`src/rtl/nn_pkg.sv`:
```
// Shared NN stream definitions: transmitter states, default sizes and a
// width helper used by the sender and the layer blocks.
package nn_pkg;

   localparam int NN_N     = 8;
   localparam int NN_T     = 16;
   localparam int NN_DEPTH = 4;

   typedef enum logic [1:0] {
      IDLE  = 2'd0,
      FETCH = 2'd1,
      SEND  = 2'd2
   } tx_state_t;

   // Bits needed to encode 0..value-1, never less than one bit.
   function automatic int clog2_w(input int value);
      return (value < 2) ? 1 : $clog2(value);
   endfunction

endpackage

```
`src/rtl/nn_dp_mem.sv`:
```
// Simple dual-port word store: one write port and one registered read port.
// No reset on the array so it maps onto block RAM.
module nn_dp_mem
   import nn_pkg::*;
#(
   parameter int WIDTH = 16,
   parameter int SIZE  = 32,
   localparam int AW   = clog2_w(SIZE)
) (
   input  logic             clk,
   input  logic             we,
   input  logic [AW-1:0]    waddr,
   input  logic [WIDTH-1:0] wdata,
   input  logic             re,
   input  logic [AW-1:0]    raddr,
   output logic [WIDTH-1:0] rdata
);

   logic [WIDTH-1:0] mem_q [SIZE];
   logic [WIDTH-1:0] rdata_q;

   // Write port.
   always_ff @(posedge clk) begin
      if (we) begin
         mem_q[waddr] <= wdata;
      end
   end

   // Registered read port; output holds until the next read.
   always_ff @(posedge clk) begin
      if (re) begin
         rdata_q <= mem_q[raddr];
      end
   end

   assign rdata = rdata_q;

endmodule

```
`src/rtl/nn_vec_sender.sv`:
```
// nn_vec_sender: collects host words into N-word vectors and streams only
// fully written vectors to a layer input at up to one word per cycle.
module nn_vec_sender
   import nn_pkg::*;
#(
   parameter int N     = NN_N,
   parameter int T     = NN_T,
   parameter int DEPTH = NN_DEPTH,
   localparam int SIZE = N * DEPTH,
   localparam int AW   = clog2_w(SIZE),
   localparam int UW   = clog2_w(SIZE + 1),
   localparam int VW   = clog2_w(DEPTH + 1),
   localparam int CW   = clog2_w(N)
) (
   input  logic          clk,
   input  logic          reset,
   input  logic          flush,
   input  logic          wr_valid,
   output logic          wr_ready,
   input  logic [T-1:0]  wr_data,
   output logic          m_valid,
   input  logic          m_ready,
   output logic [T-1:0]  data_out,
   output logic          m_last,
   output logic [VW-1:0] vec_avail
);

   // clear request: reset (active low) or flush, both act at the clock edge
   logic          clr;

   // write side
   logic          en_q;
   logic [AW-1:0] wptr_q, wptr_d;
   logic [CW-1:0] wcnt_q, wcnt_d;
   logic [UW-1:0] words_used_q, words_used_d;
   logic          wr_fire;
   logic          commit;

   // read issue side
   logic [AW-1:0] rptr_q, rptr_d;
   logic [CW-1:0] rd_idx_q, rd_idx_d;
   logic [UW-1:0] rd_left_q, rd_left_d;
   logic          rd_issue;
   logic          rvld_q, rvld_d;
   logic          rlast_q, rlast_d;
   logic [T-1:0]  rd_data;

   // output register and skid
   logic          m_valid_q, m_valid_d;
   logic [T-1:0]  data_out_q, data_out_d;
   logic          m_last_q, m_last_d;
   logic          skid_vld_q, skid_vld_d;
   logic [T-1:0]  skid_data_q, skid_data_d;
   logic          skid_last_q, skid_last_d;
   logic          out_fire;
   logic          last_fire;

   // vector bookkeeping and transmit FSM
   logic [VW-1:0] vec_avail_q, vec_avail_d;
   tx_state_t     state_q, state_d;

   assign clr       = !reset || flush;
   assign wr_ready  = en_q && (words_used_q < UW'(SIZE));
   assign wr_fire   = wr_valid && wr_ready && !clr;
   assign commit    = wr_fire && (wcnt_q == CW'(N - 1));
   assign out_fire  = m_valid_q && m_ready;
   assign last_fire = out_fire && m_last_q;

   assign m_valid   = m_valid_q;
   assign data_out  = data_out_q;
   assign m_last    = m_last_q;
   assign vec_avail = vec_avail_q;

   nn_dp_mem #(
      .WIDTH (T),
      .SIZE  (SIZE)
   ) u_mem (
      .clk   (clk),
      .we    (wr_fire),
      .waddr (wptr_q),
      .wdata (wr_data),
      .re    (rd_issue),
      .raddr (rptr_q),
      .rdata (rd_data)
   );

   // Write pointer wraps at SIZE-1; word counter marks the vector boundary.
   always_comb begin
      wptr_d = wptr_q;
      wcnt_d = wcnt_q;
      if (wr_fire) begin
         wptr_d = (wptr_q == AW'(SIZE - 1)) ? '0 : wptr_q + AW'(1);
         wcnt_d = (wcnt_q == CW'(N - 1)) ? '0 : wcnt_q + CW'(1);
      end
   end

   // Occupancy: a slot is taken on write and freed at the edge its word leaves.
   always_comb begin
      words_used_d = words_used_q;
      if (wr_fire && !out_fire) begin
         words_used_d = words_used_q + UW'(1);
      end else if (!wr_fire && out_fire) begin
         words_used_d = words_used_q - UW'(1);
      end
   end

   // Output stage: the presented word moves on only after a transfer, refilled
   // from the skid first, then from the word arriving out of the memory.
   always_comb begin
      m_valid_d   = m_valid_q;
      data_out_d  = data_out_q;
      m_last_d    = m_last_q;
      skid_vld_d  = skid_vld_q;
      skid_data_d = skid_data_q;
      skid_last_d = skid_last_q;
      if (!m_valid_q || out_fire) begin
         if (skid_vld_q) begin
            m_valid_d   = 1'b1;
            data_out_d  = skid_data_q;
            m_last_d    = skid_last_q;
            skid_vld_d  = rvld_q;
            skid_data_d = rd_data;
            skid_last_d = rlast_q;
         end else if (rvld_q) begin
            m_valid_d  = 1'b1;
            data_out_d = rd_data;
            m_last_d   = rlast_q;
         end else begin
            m_valid_d = 1'b0;
            m_last_d  = 1'b0;
         end
      end else if (rvld_q) begin
         skid_vld_d  = 1'b1;
         skid_data_d = rd_data;
         skid_last_d = rlast_q;
      end
   end

   // Prefetch: read the next committed word whenever the output stage and skid
   // will still have a free place for it when it returns from the memory.
   always_comb begin
      rd_issue = (rd_left_q != '0) && !(m_valid_d && skid_vld_d);
      rptr_d   = rptr_q;
      rd_idx_d = rd_idx_q;
      rvld_d   = rd_issue;
      rlast_d  = rd_issue && (rd_idx_q == CW'(N - 1));
      if (rd_issue) begin
         rptr_d   = (rptr_q == AW'(SIZE - 1)) ? '0 : rptr_q + AW'(1);
         rd_idx_d = (rd_idx_q == CW'(N - 1)) ? '0 : rd_idx_q + CW'(1);
      end
   end

   // Committed-but-unread words and committed-but-unsent vectors.
   always_comb begin
      rd_left_d = rd_left_q + (commit ? UW'(N) : UW'(0)) - (rd_issue ? UW'(1) : UW'(0));
      vec_avail_d = vec_avail_q;
      if (commit && !last_fire) begin
         vec_avail_d = vec_avail_q + VW'(1);
      end else if (!commit && last_fire) begin
         vec_avail_d = vec_avail_q - VW'(1);
      end
   end

   // Vector-level phase: wait for a vector, wait for its first read, then send
   // until no committed vector remains after a final word.
   always_comb begin
      state_d = state_q;
      case (state_q)
         IDLE:    if (vec_avail_q != '0) state_d = FETCH;
         FETCH:   state_d = SEND;
         SEND:    if (last_fire && (vec_avail_d == '0)) state_d = IDLE;
         default: state_d = IDLE;
      endcase
   end

   // Transmit FSM state register.
   always_ff @(posedge clk) begin
      if (clr) begin
         state_q <= IDLE;
      end else begin
         state_q <= state_d;
      end
   end

   // Pointers, counters, output register and skid; flush clears like reset.
   always_ff @(posedge clk) begin
      if (clr) begin
         en_q         <= 1'b0;
         wptr_q       <= '0;
         wcnt_q       <= '0;
         words_used_q <= '0;
         rptr_q       <= '0;
         rd_idx_q     <= '0;
         rd_left_q    <= '0;
         rvld_q       <= 1'b0;
         rlast_q      <= 1'b0;
         m_valid_q    <= 1'b0;
         data_out_q   <= '0;
         m_last_q     <= 1'b0;
         skid_vld_q   <= 1'b0;
         skid_data_q  <= '0;
         skid_last_q  <= 1'b0;
         vec_avail_q  <= '0;
      end else begin
         en_q         <= 1'b1;
         wptr_q       <= wptr_d;
         wcnt_q       <= wcnt_d;
         words_used_q <= words_used_d;
         rptr_q       <= rptr_d;
         rd_idx_q     <= rd_idx_d;
         rd_left_q    <= rd_left_d;
         rvld_q       <= rvld_d;
         rlast_q      <= rlast_d;
         m_valid_q    <= m_valid_d;
         data_out_q   <= data_out_d;
         m_last_q     <= m_last_d;
         skid_vld_q   <= skid_vld_d;
         skid_data_q  <= skid_data_d;
         skid_last_q  <= skid_last_d;
         vec_avail_q  <= vec_avail_d;
      end
   end

   // Structural invariants of the buffer and output pipeline.
   a_skid_behind_out : assert property (@(posedge clk) disable iff (!reset)
      skid_vld_q |-> m_valid_q);
   a_used_bound : assert property (@(posedge clk) disable iff (!reset)
      words_used_q <= UW'(SIZE));
   a_vec_bound : assert property (@(posedge clk) disable iff (!reset)
      vec_avail_q <= VW'(DEPTH));

endmodule

```
`config.mk`:
```
export PLATFORM = asap7
export DESIGN_NAME = nn_vec_sender
export DESIGN_NICKNAME = d
export VERILOG_FILES = /design/src/rtl/nn_pkg.sv /design/src/rtl/nn_dp_mem.sv /design/src/rtl/nn_vec_sender.sv
export SDC_FILE = /design/constraint.sdc
export NUM_CORES = 1
export LEC_CHECK = 0
export ABC_AREA = 1
export ABC_CLOCK_PERIOD_IN_PS = 890
export BUFFER_PORTS_ARGS = -buffer_cell BUFx4_ASAP7_75t_R
export CAP_MARGIN = 20
export CORE_ASPECT_RATIO = 0.8
export CORE_MARGIN = 2.5
export CORE_UTILIZATION = 45
export CORNER = TC
export CTS_BUF_LIST = BUFx16f_ASAP7_75t_R
export CTS_CLUSTER_DIAMETER = 5
export DETAILED_ROUTE_END_ITERATION = 8
export PLACE_DENSITY_LB_ADDON = 0.05
export REMOVE_ABC_BUFFERS = 1
export SYNTH_ARGS = -nofsm -noshare
export SYNTH_HDL_FRONTEND = slang
export SYNTH_SLANG_ARGS = --single-unit
```
`constraint.sdc`:
```
# times in ps, capacitances in fF
create_clock -name clk -period 890 [get_ports clk]
set_input_delay 44.5 -clock clk [delete_from_list [all_inputs] [get_ports clk]]
set_output_delay 44.5 -clock clk [all_outputs]
set_load 5 [all_outputs]
```
; Word level (Yosys, flattened, before mapping)
; Memories as Yosys holds them, arrays and structs flattened. A register that Yosys moved wholly into a read port is not among the register bits.
; Index checks and enable logic that the tools add are counted.
[totals]
memories = 1
mem_bits_rw = 512
out_inout_bits = 22
regBits = 70
[op_classes]
n_reduce_logical = 30
n_lt_le_gt_ge = 1
n_mux = 28
eq_ne = 5
addsub = 10
[memory_table]
columns = name, depth, word_bits, read_ports, rd_ports_with_merged_regs, wr, line
row1 = u_mem.mem_q, 32, 16, 1, 1, 1, nn_dp_mem.sv:19  ; logic [WIDTH-1:0] mem_q [SIZE];
[op_table]
columns = operator, count
row1 = 16-bit two-way mux, 4
row2 = 1-bit two-way mux, 15
row3 = 1-bit logical AND, 13
row4 = 3-bit two-way mux, 4
row5 = 6-bit two-way mux, 2
row6 = "5-bit by 1-bit adder with 5-bit output, second input constant", 2
row7 = "5-bit == test, second input constant", 2
row8 = 5-bit two-way mux, 2
row9 = "3-bit by 1-bit adder with 3-bit output, second input constant", 3
row10 = 1-bit zero test, 8
row11 = 2-bit nonzero test, 4
row12 = "6-bit by 1-bit adder with 6-bit output, second input constant", 1
row13 = 6-bit by 4-bit adder with 6-bit output, 1
row14 = "3-bit == test, second input constant", 2
row15 = "6-bit < comparator, second input constant", 1
row16 = 6-bit nonzero test, 1
row17 = 6-bit by 1-bit subtractor with 6-bit output, 1
row18 = "6-bit by 1-bit subtractor with 6-bit output, second input constant", 1
row19 = 4-bit two-way mux, 1
row20 = 2-bit AND reduction, 2
row21 = "3-bit by 1-bit subtractor with 3-bit output, second input constant", 1
row22 = 1-bit logical OR, 2
row23 = "2-bit != test, second input constant", 1

; Longest topological paths before layout
; Gate-level depths: netlist of the first run.
[logic_depth]
ltp_word = 9
depth_mapped = 11
depth_no_buf = 10

; Cells and area by module
; Synthesis of the first run repeated with hierarchy kept, for this count alone.
[hier_totals]
hier_cells = 3351
area_unflattened_um2 = 431.918
[by_module_without_submodules]
columns = module, cells_per_inst, seq_area_each_um2, area_each_um2, n_inst
row1 = nn_dp_mem, 2953, 153.965, 381.092, 1
row2 = nn_vec_sender, 398, 20.412, 50.826, 1

; Worst setup path after synthesis of the first run
; OpenSTA, ideal clock, no wires.
[synth_path]
path_type = reg2reg
startpoint = register words_used_q[5]
endpoint = register vec_avail_q[2], in the netlist vec_avail[2]
t_arrival_ps = 304.6
n_path_buf = 0
setup_time_ps = 20.3
setup_slack_ps = 565.1
stages_incl_launch_ff = 11
t_required_ps = 869.7
path_cell_list = DFFHQNx1 -> INVx2 -> NOR2x2 -> NAND3x1 -> NOR2x1 -> AND2x2 -> FAx1 -> INVx1 -> NAND2x1 -> AO21x1 -> AND3x1
[synth_via]
elab_chain_cells = 8
elab_cells_between_ends = 10
cone_classes = order compare: 1 / mux: 1 / reduce/logical: 8
[synth_rtl]
columns = item, line
row1 = "start, declared", nn_vec_sender.sv:35  ; logic [UW-1:0] words_used_q, words_used_d;
row2 = "start signal, assigned", nn_vec_sender.sv:208  ; words_used_q <= words_used_d;
row3 = 6-bit < comparator *, nn_vec_sender.sv:63  ; assign wr_ready = en_q && (words_used_q < UW'(SIZE));
row4 = 1-bit logical AND *, nn_vec_sender.sv:63
row5 = net wr_ready, nn_vec_sender.sv:19  ; output logic wr_ready,
row6 = 1-bit logical AND * (2 in a row), nn_vec_sender.sv:64  ; assign wr_fire = wr_valid && wr_ready && !clr;
row7 = 1-bit logical AND *, nn_vec_sender.sv:65  ; assign commit = wr_fire && (wcnt_q == CW'(N - 1));
row8 = 1-bit zero test, nn_vec_sender.sv:159  ; end else if (!commit && last_fire) begin
row9 = 1-bit logical AND, nn_vec_sender.sv:159
row10 = 2-bit nonzero test (no source line), n/a
row11 = "end signal, assigned", nn_vec_sender.sv:220  ; vec_avail_q <= vec_avail_d;
row12 = "end, declared", nn_vec_sender.sv:59  ; logic [VW-1:0] vec_avail_q, vec_avail_d;
; The timed path passes the listed nets; every way through them passes the cells marked *.
; A chain may end at the register's enable or synchronous reset.

==> out/metrics.cfg, run 1 <==
[sta]
slew_violations=0
setup_tns_ps=0
setup_viol=0
fin_crit_ps=578.7
max_slew_margin_pct=18.52
worst_clock_skew_ps=12.11
period_share_pct=65.03
worst_pin_slew_ps=260.7
finalHoldViolCount=0
rsz0062_at_grt=no
fmax_mhz=1728

[clocking]
tritoncts=done
postCtsSetupBuffers=0
clk_pin_slew_ps=12
cts_resized=0
clock_sinks=598
clk_latency_ps=90
hold_buffers=5
cts-htree-levels=3
cts.path.max_buffers=3
cts_buffers=77
root_buffer=BUFx16f

[floorplan]
rows=99
initial_utilization_pct=45.48
io_pins=43
die_y_um=31.97
fp.dieW_um=38.71
die-area_um2=1237
core_area_um2=899.3

[yosys]
ys_seq_elements=598
synth_flop_cell=DFFHQNx1
synthesis.area_um2=409.0
ys_async_sr_fraction_pct=0
synth_top_area_share_pct=42.63
yosys.area.top_type=DFFHQNx1
syn-instance-count=3252
synthTopCellsByArea=DFFHQNx1 43%, AO21x1 11%, OA21x2 9.7%, NOR2x1 7.7%, NAND2x1 6.8%
synthDistinctLibCells=41
yosysSeqAreaShare_pct=42.63
syn_avg_cell_area_um2=0.1258
synth_warnings=1

[route]
avgViaCountPerCell=8.073
avgRoutedWirePerCell_um=3.054
ant_nets=0
drc=0
drtIter0Drc=581
totalWireLength_um=10590
vias=28004
drt_pass1_iterations=4

[finish]
antenna_cells=0
final_layout_size_suffix_gt1_share_pct=21.45
fin_nets=3186
area_delta_synth_final_pct=7.504
fin_util_pct=48.90

[hold_path]
hold_depth=2
hp-start=wr_data[15]
hold_path_class=input port to register
hold_end=u_mem.mem_q[5][15]

[power_and_ir_drop]
pwr-share-comb_pct=19.9
vdd.ir_drop.worst_mv=2.067
p_sw_mw=0.7288
intPower_mw=1.748
power_frac_clock_pct=44.5
leakagePower_nw=447.1
swShare_pct=29.43
seq_power_share_pct=35.6
power.density_nw_per_um2=5633

[critical_path]
worstReg2RegEnd=u_mem.rdata[10]
crit_path_end_kind=register
path_class=register to register
required_ps=961
r2r_slack_ps=311
crit_fanout=53
worstPathArrival_ps=650
timing.rr.start=rptr_q[0]
rr_worst_depth=7
cp-start-kind=register

[grt]
grtUsageTotal_pct=9.993
grt_max_degree=99
grt_pass1_wl_um=15190
grt_pass1_vias=24632
gr-total-overflow=0

[place]
io_buffers=42
finalWeightedCongestion=0.5708
dpl.hpwl_um=6366

[job]
drv_cap=0

[run_status]
status=finished, final reports clean

==> cell usage after synthesis (5+ instances only) <==
cell,count
XOR2x2,6
AOI21x1,75
NOR2x1,361
OR3x1,31
OA21x2,390
AOI211x1,11
BUFx2,204
NAND3x1,8
OA211x2,18
AO22x1,12
AO221x1,18
OAI21x1,135
NAND2x2,14
OA22x2,5
AND2x2,15
AOI221x1,20
BUFx3,42
INVx1,377
DFFHQNx1,598
AND3x4,5
AND3x1,57
AO21x1,493
OAI22x1,7
NAND2x1,317
==> worst max-delay path, stage by stage, from the launching register on <==
cell and delay [ps]:
DFFHQNx3 141, NOR2x2 93, INVx2 127, OA21x2 55, AND3x1 32, OAI21x1 21
OAI21x1 32, OAI21x1 12
==> sequential cells by signal, summed over array words and instances, names as in the netlist, 3 cells and up <==
name	count
u_mem.mem_q	512
wptr_q	5
rd_idx_q	3
words_used_q	6
rd_left_q	6
data_out	16
rptr_q	5
vec_avail	3
wcnt_q	3
skid_data_q	16
u_mem.rdata	16
==> layer usage <==
metal  vias to the layer above  GRT usage (%)  wire [um]
M6                           0              0          0
M4                         189          2.527        947
M5                           0          1.699        228
M3                        1487          18.94       4786
M2                       15897          25.54       4632
M1                       10431              -          -
M7                           -              0          0
==> layout make-up <==
type	instances	area (um2)
Clock buffer	88	28.23
Tap cell	248	7.232
Timing Repair Buffer	82	8.004
Clock inverter	50	6.124
Sequential cell	598	174.5
Fill cell	4536	459.5
Multi-Input combinational cell	2021	198.7
Inverter	382	16.93
==> layout by cell type, fill, tap and decap left out, types with 3 or more instances in the layout <==
cell type and instances:
FAx1 3, BUFx2 5, INVx2 23, BUFx6f 5, AND3x1 57, AOI22x1 4
OA21x2 390, INVx8 3, INVx5 4, OR3x1 31, DFFHQNx1 594, CKINVDCx5p33 6
AOI21x1 75, AND2x2 15, AO21x1 493, NOR2x1 361, AOI211x1 11, INVx1 380
AO221x1 18, AOI221x1 20, NOR2x2 4, BUFx4 42, AND3x4 5, NAND2x1 317
XOR2x2 6, AO22x1 12, OAI22x1 7, INVx3 9, NAND2x2 14, BUFx3 30
OA211x2 18, OA22x2 5, NAND3x1 8, BUFx16f 88, AND4x1 3, OAI21x1 135
==> worst max path at each step <==
stage	slack [ps]	end	from
floorplan	-832	u_mem.rdata[9]	rptr_q[0]
global placement	327	u_mem.mem_q[8][0]	reset
detailed placement	325	u_mem.mem_q[8][13]	reset
CTS	333	u_mem.rdata[10]	rptr_q[0]
global route	311	u_mem.rdata[10]	rptr_q[0]
finish	311	u_mem.rdata[10]	rptr_q[0]
==> cell families (layout without fill, tap and decap cells) <==
logic type	count (synthesis)	count (layout)	share of synthesized area, %
compound gates	1189	1189	29.90
xor+xnor	7	7	0.2745
fa+ha+maj	4	4	0.1818
buf+inv	633	602	8.780
flops	598	598	42.63
simple gates	821	821	18.23
==> per-stage QoR <==
| step | hold WS [ps] | setup slack, ps | std cells | total power, mW | area, um2 |
|---|---|---|---|---|---|
| final | 9.305 | 311.3 | 3469 | 2.477 | 439.7 |
| after global routing | 6.571 | 311.1 | 3469 | 2.536 | 439.7 |
| after CTS | 0.7673 | 332.6 | 3469 | 2.485 | 439.7 |
| after detailed placement | 52.17 | 325.3 | 3326 | 1.393 | 405.0 |
| after global placement | 51.96 | 326.7 | 3326 | 1.393 | 405.0 |
| after floorplan | 51.42 | -832.4 | 3001 | 1.317 | 389.9 |
==> power by group through the flow <==
stage	clock [mW]	combinational [mW]	sequential (mW)
2_1_floorplan	0	0.409	0.907
3_3_place_gp	0	0.492	0.901
3_5_place_dp	0	0.492	0.901
4_1_cts	1.11	0.494	0.882
5_1_grt	1.14	0.514	0.882
6_report	1.10	0.493	0.882
No activity file was read; power rests on OpenSTA's default activity.
==> run 2: changes to the inputs <==
- ABC_AREA: 1 -> 0
- ABC_CLOCK_PERIOD_IN_PS: 890 -> 565
- clock period: 890 -> 565 ps (I/O delays scaled with it)
==> run 2 against run 1 <==
Effect of this change:
- count of clock-buffer cells in the layout is 2 higher
- die area down 2.2%
- sequential cell count stayed put
- clock power rose by 64%
==> out/metrics.cfg, run 2 <==
[critical_path]
slowest_stage=DFFHQNx3
worstPathArrival_ps=512
cp-start-kind=register
crit_fanout=37
cp_top_family=compound AO/OA/AOI/OAI gates
crit_path_cell_trace=BUFx3, OA211x2, OR3x1, AO32x1, OR2x2, OA211x2
path_class=register to register
required_ps=639
crit_top_cell=OA211x2
path_buf_inv=1
max_stage_delay_ps=108
crit_path_end_kind=register

[floorplan]
die-area_um2=1210
rows=97
core_area_um2=869.8
initial_utilization_pct=45.83
io_pins=43
fp.dieW_um=38.28
die_y_um=31.62

[yosys]
synthTopCellsByArea=DFFHQNx1 44%, AO21x1 12%, NOR2x1 9.2%, NAND2x1 6.7%, OA211x2 6.4%
yosys.area.top_type=DFFHQNx1
synthesis.area_um2=398.6
yosysSeqAreaShare_pct=43.75
synth_flop_cell=DFFHQNx1
syn-instance-count=3110
synthDistinctLibCells=43
ys_seq_elements=598
synth_top_cells_by_count=598 x DFFHQNx1, 552 x AO21x1, 418 x NOR2x1
synth_warnings=1
synth_top_area_share_pct=43.75
syn_avg_cell_area_um2=0.1282
ys_async_sr_fraction_pct=0
synth.most_common_cell=DFFHQNx1

[finish]
fin_nets=3046
layout_common_cells=595 x DFFHQNx1, 552 x AO21x1, 418 x NOR2x1
area_delta_synth_final_pct=7.637
final_layout_size_suffix_gt1_share_pct=25.49
antenna_cells=0
final_common_cell=DFFHQNx1
largest_register=u_mem.mem_q
largest_reg_flops=512
finalNonFillerCells=3330

[run_status]
status=finished, final reports clean

[place]
pre_cts_slack_ps=144.6
dpl.hpwl_um=5799
finalWeightedCongestion=0.5554
dp.cells=3163
io_buffers=42

[power_and_ir_drop]
leakagePower_nw=417.7
power.density_nw_per_um2=9525
vdd.ir_drop.worst_mv=4.788

[grt]
grtUsageTotal_pct=9.397
grt_pass1_wl_um=14210
grt_pass1_vias=23228
gr-total-overflow=0
grt_max_degree=78

[route]
avgRoutedWirePerCell_um=2.934
ant_nets=0
totalWireLength_um=9771
drtIter0Drc=598
avgViaCountPerCell=8.110
drc=0
drt_pass1_iterations=4
vias=27005

[sta]
worst_pin_slew_ps=255.1
max_slew_margin_pct=20.27
slew_violations=0
setup_viol=0
worst_clock_skew_ps=11.93
rsz0062_at_grt=no
period_share_pct=77.49
finalHoldViolCount=0
fin_ws_ps=127.2
fmax_mhz=2284
fin_crit_ps=437.8

[clocking]
tritoncts=done
clk_latency_ps=89
root_buffer=BUFx16f
clk_pin_slew_ps=12
cts.path.max_buffers=3
cts-htree-levels=3
postCtsSetupBuffers=0
cts_buffers=81
clock_sinks=598

[hold_path]
hold_path_class=input port to register

[job]
drv_cap=0

-- run 2: changes by cell type after synthesis, moves of 19 or more --
cell | previous run | this run
XNOR2x2 | 1 | 20
AND2x2 | 15 | 126
INVx1 | 377 | 228
AO21x1 | 493 | 552
OAI21x1 | 135 | 6
OR3x1 | 31 | 59
OR4x1 | 1 | 20
AOI21x1 | 75 | 4
OA211x2 | 18 | 218
NOR2x1 | 361 | 418
OA21x2 | 390 | 120
-- run 2: report_power, final --
| group | internal (mW) | leakage [nW] | total, mW | switching [mW] |
|---|---|---|---|---|
| clock network | 1.13 | 51.7 | 1.80 | 0.663 |
| registers | 1.37 | 130 | 1.41 | 0.0455 |
| logic | 0.403 | 236 | 0.877 | 0.474 |
-- run 2: kinds of logic after synthesis --
family | Yosys count | share of synthesized area [%]
AO/OA/AOI/OAI | 964 | 24.41
flip-flops | 598 | 43.75
AND/OR/NAND/NOR | 1017 | 22.71
buffers and inverters | 503 | 7.988
adder cells (fa/ha/maj) | 5 | 0.2195
XOR/XNOR | 23 | 0.9254
-- run 2: path summary, 6_finish.rpt --
kind	from	endpoint	slack (ps)	cells after the start
setup / recovery	rptr_q[1]	u_mem.rdata[15]	127	6
hold reg to reg	u_mem.rdata[14]	u_mem.rdata[14]	59	1
hold / removal	wr_data[8]	u_mem.mem_q[29][8]	8	2
setup reg to reg	rptr_q[1]	u_mem.rdata[15]	127	6
-- run 2: metrics by stage --
stage | power (mW) | hold slack (ps) | util [%] | area (um2) | TNS (ps)
final | 4.087 | 7.610 | 49.33 | 429.1 | 0
after global routing | 4.188 | 3.998 | 49.33 | 429.1 | 0
after CTS | 4.097 | 0.4141 | 49.33 | 429.1 | 0
after detailed placement | 2.312 | 57.56 | 45.11 | 392.4 | 0
after global placement | 2.312 | 57.73 | 45.11 | 392.4 | 0
after floorplan | 2.053 | 36.46 | - | 376.9 | -20075
-- run 2: layout make-up --
| cell class | count | area (um2) |
|---|---|---|
| clock buffers | 90 | 28.87 |
| repair buffers | 101 | 9.637 |
| well taps | 243 | 7.086 |
| multi-input cells | 2009 | 192.4 |
| flip-flops and latches | 598 | 174.5 |
| fillers | 4296 | 440.7 |
| clock inverters | 58 | 6.444 |
| inverters | 231 | 10.18 |
-- run 2: metal layers --
layer	routed length, um	vias to the layer above	global-route usage (%)
M6	0	0	0
M1	-	10211	-
M5	174	0	1.467
M7	0	-	0
M3	4224	1434	17.10
M2	4423	15215	24.51
M4	949	145	2.841
-- run 2: repair_timing --
item / in CTS / in global routing
hold buffers: 19 / 0
resized for setup: 0 / 0
endpoints found under the hold margin: 104 / 0
==> run 3: changes to the inputs <==
- ABC_CLOCK_PERIOD_IN_PS: 565 -> 410
- clock period: 565 -> 410 ps (I/O delays scaled with it)
==> run 3 against run 2 <==
Effect of this change:
- die area did not move
- clock skew fell by 3.2 ps
- count of clock-buffer cells in the layout fell by 9
- core utilization rose by 0.20 points
- global-route usage rose by 0.18 points
- largest cell class unchanged
- sequential share of layout area fell by 0.17 points
- sequential cell count did not move
- critical endpoint is now u_mem.rdata[10]
- register-to-register slack got worse by 110 ps
- cell area rose by 0.41%
- non-clock buffer count rose by 60
- via count rose by 0.46%
- largest power group unchanged
- sequential power rose by 38%
==> out/metrics.cfg, run 3 (same netlist as run 2, synthesis figures left out) <==
[run_status]
status=finished, final reports clean

[place]
dpl.hpwl_um=6209
io_buffers=42
pre_cts_slack_ps=38.47
finalWeightedCongestion=0.5566
dp.cells=3219

[sta]
fin_crit_ps=396.6
rsz0062_at_grt=no
fin_ws_ps=13.42
finalHoldViolCount=0
worst_pin_slew_ps=191.1
fmax_mhz=2522
hold_ws_ps=12.00
slew_violations=0
period_share_pct=96.73
max_slew_margin_pct=40.29
worst_clock_skew_ps=8.774
setup_viol=0

[grt]
grt_pass1_vias=23379
use_m2_pct=25.14
use_m3_pct=17.47
grt_pass1_wl_um=14430
grtUsageTotal_pct=9.581
grt_max_degree=82
gr-total-overflow=0
grt-busiest-layer=M2
grt_use_m4_pct=2.722

[finish]
fin_util_pct=49.53
final_layout_size_suffix_gt1_share_pct=26.45
final_common_cell=DFFHQNx1
largest_reg_flops=512
seq_area_um2=174.5
multi_input_area_um2=192.4
area_delta_synth_final_pct=8.080
fin_nets=3098
largest_register=u_mem.mem_q
finalNonFillerCells=3374
fillCellCount=4303
layout_common_cells=595 x DFFHQNx1, 552 x AO21x1, 418 x NOR2x1
antenna_cells=0

[job]
drv_cap=0

[route]
vias=27130
ant_nets=0
avgRoutedWirePerCell_um=2.958
drc=0
drt_pass1_iterations=6
drtIter0Drc=520
avgViaCountPerCell=8.041
totalWireLength_um=9981

[critical_path]
crit_fanout=81
crit_path_cell_trace=BUFx6f, OA211x2, OR3x1, AND3x1, OR4x1, OA211x2
crit_path_end_kind=register
crit_top_cell=OA211x2
cp-start-kind=register
cp_top_family=compound AO/OA/AOI/OAI gates
slowest_stage=DFFHQNx3
worstPathArrival_ps=475
path_class=register to register
path_buf_inv=1
required_ps=488
max_stage_delay_ps=83

[clocking]
cts-htree-levels=3
clk_pin_slew_ps=12
clk_latency_ps=85
root_buffer=BUFx16f
postCtsSetupBuffers=0
clock_sinks=598
cts.path.max_buffers=3
cts_buffers=73
tritoncts=done

[floorplan]
initial_utilization_pct=45.83
die_y_um=31.62
core_area_um2=869.8
rows=97
fp.dieW_um=38.28
io_pins=43
die-area_um2=1210

[power_and_ir_drop]
power.density_nw_per_um2=12590
power_mw=5.424
leakagePower_nw=429.1
vdd.ir_drop.worst_mv=3.938

[hold_path]
hold_path_class=input port to register

==> run 3: cell count changes in the layout (fill, tap and decap cells not counted), sizes merged <==
cell     delta
CKINVDC     -6
BUF        +51
INV         -1
==> run 3: through the flow <==
stage	cell area (um2)	TNS, ps
finish	430.8	0
global route	430.8	0
CTS	430.8	0
detailed placement	399.3	0
global placement	399.3	0
floorplan	376.9	-23476
==> run 3: path summary, 6_finish.rpt <==
check / startpoint / endpoint / slack, ps / cells after the start
worst max-delay path: rptr_q[1] / u_mem.rdata[10] / 13 / 6
worst min-delay path: wr_data[10] / u_mem.mem_q[29][10] / 12 / 3
worst max register to register: rptr_q[1] / u_mem.rdata[10] / 13 / 6
worst min register to register: m_last / m_last / 62 / 1
==> run 3: area by class of cell <==
cell class | count | share of cell area [%]
multi-input combinational | 2009 | 44.66
clock inverter | 51 | 0.8968
timing repair buffer | 161 | 3.916
clock buffer | 81 | 6.031
sequential | 598 | 40.49
inverter | 231 | 2.362
tap | 243 | 1.645
==> run 3: power breakdown <==
group | internal (mW) | switching, mW | total [mW]
sequential | 1.89 | 0.0612 | 1.95
combinational | 0.582 | 0.674 | 1.26
clock | 1.39 | 0.830 | 2.22
total | 3.86 | 1.57 | 5.42
==> run 3: repair_timing <==
action,4_1_cts,5_1_grt
hold endpoints to repair,379,0
setup endpoints to repair,0,1
resized for setup,0,0
hold buffers,23,0
==> run 3: per-layer routing <==
metal / vias to the layer above / wire (um)
M6: 0 / 0
M1: 10307 / -
M3: 1412 / 4330
M2: 15254 / 4561
M5: 0 / 187
M4: 157 / 902
M7: - / 0
==> run 3: worst min-delay path: stages <==
cell    delay [ps]
BUFx2           15
BUFx4           39
AO21x1          33
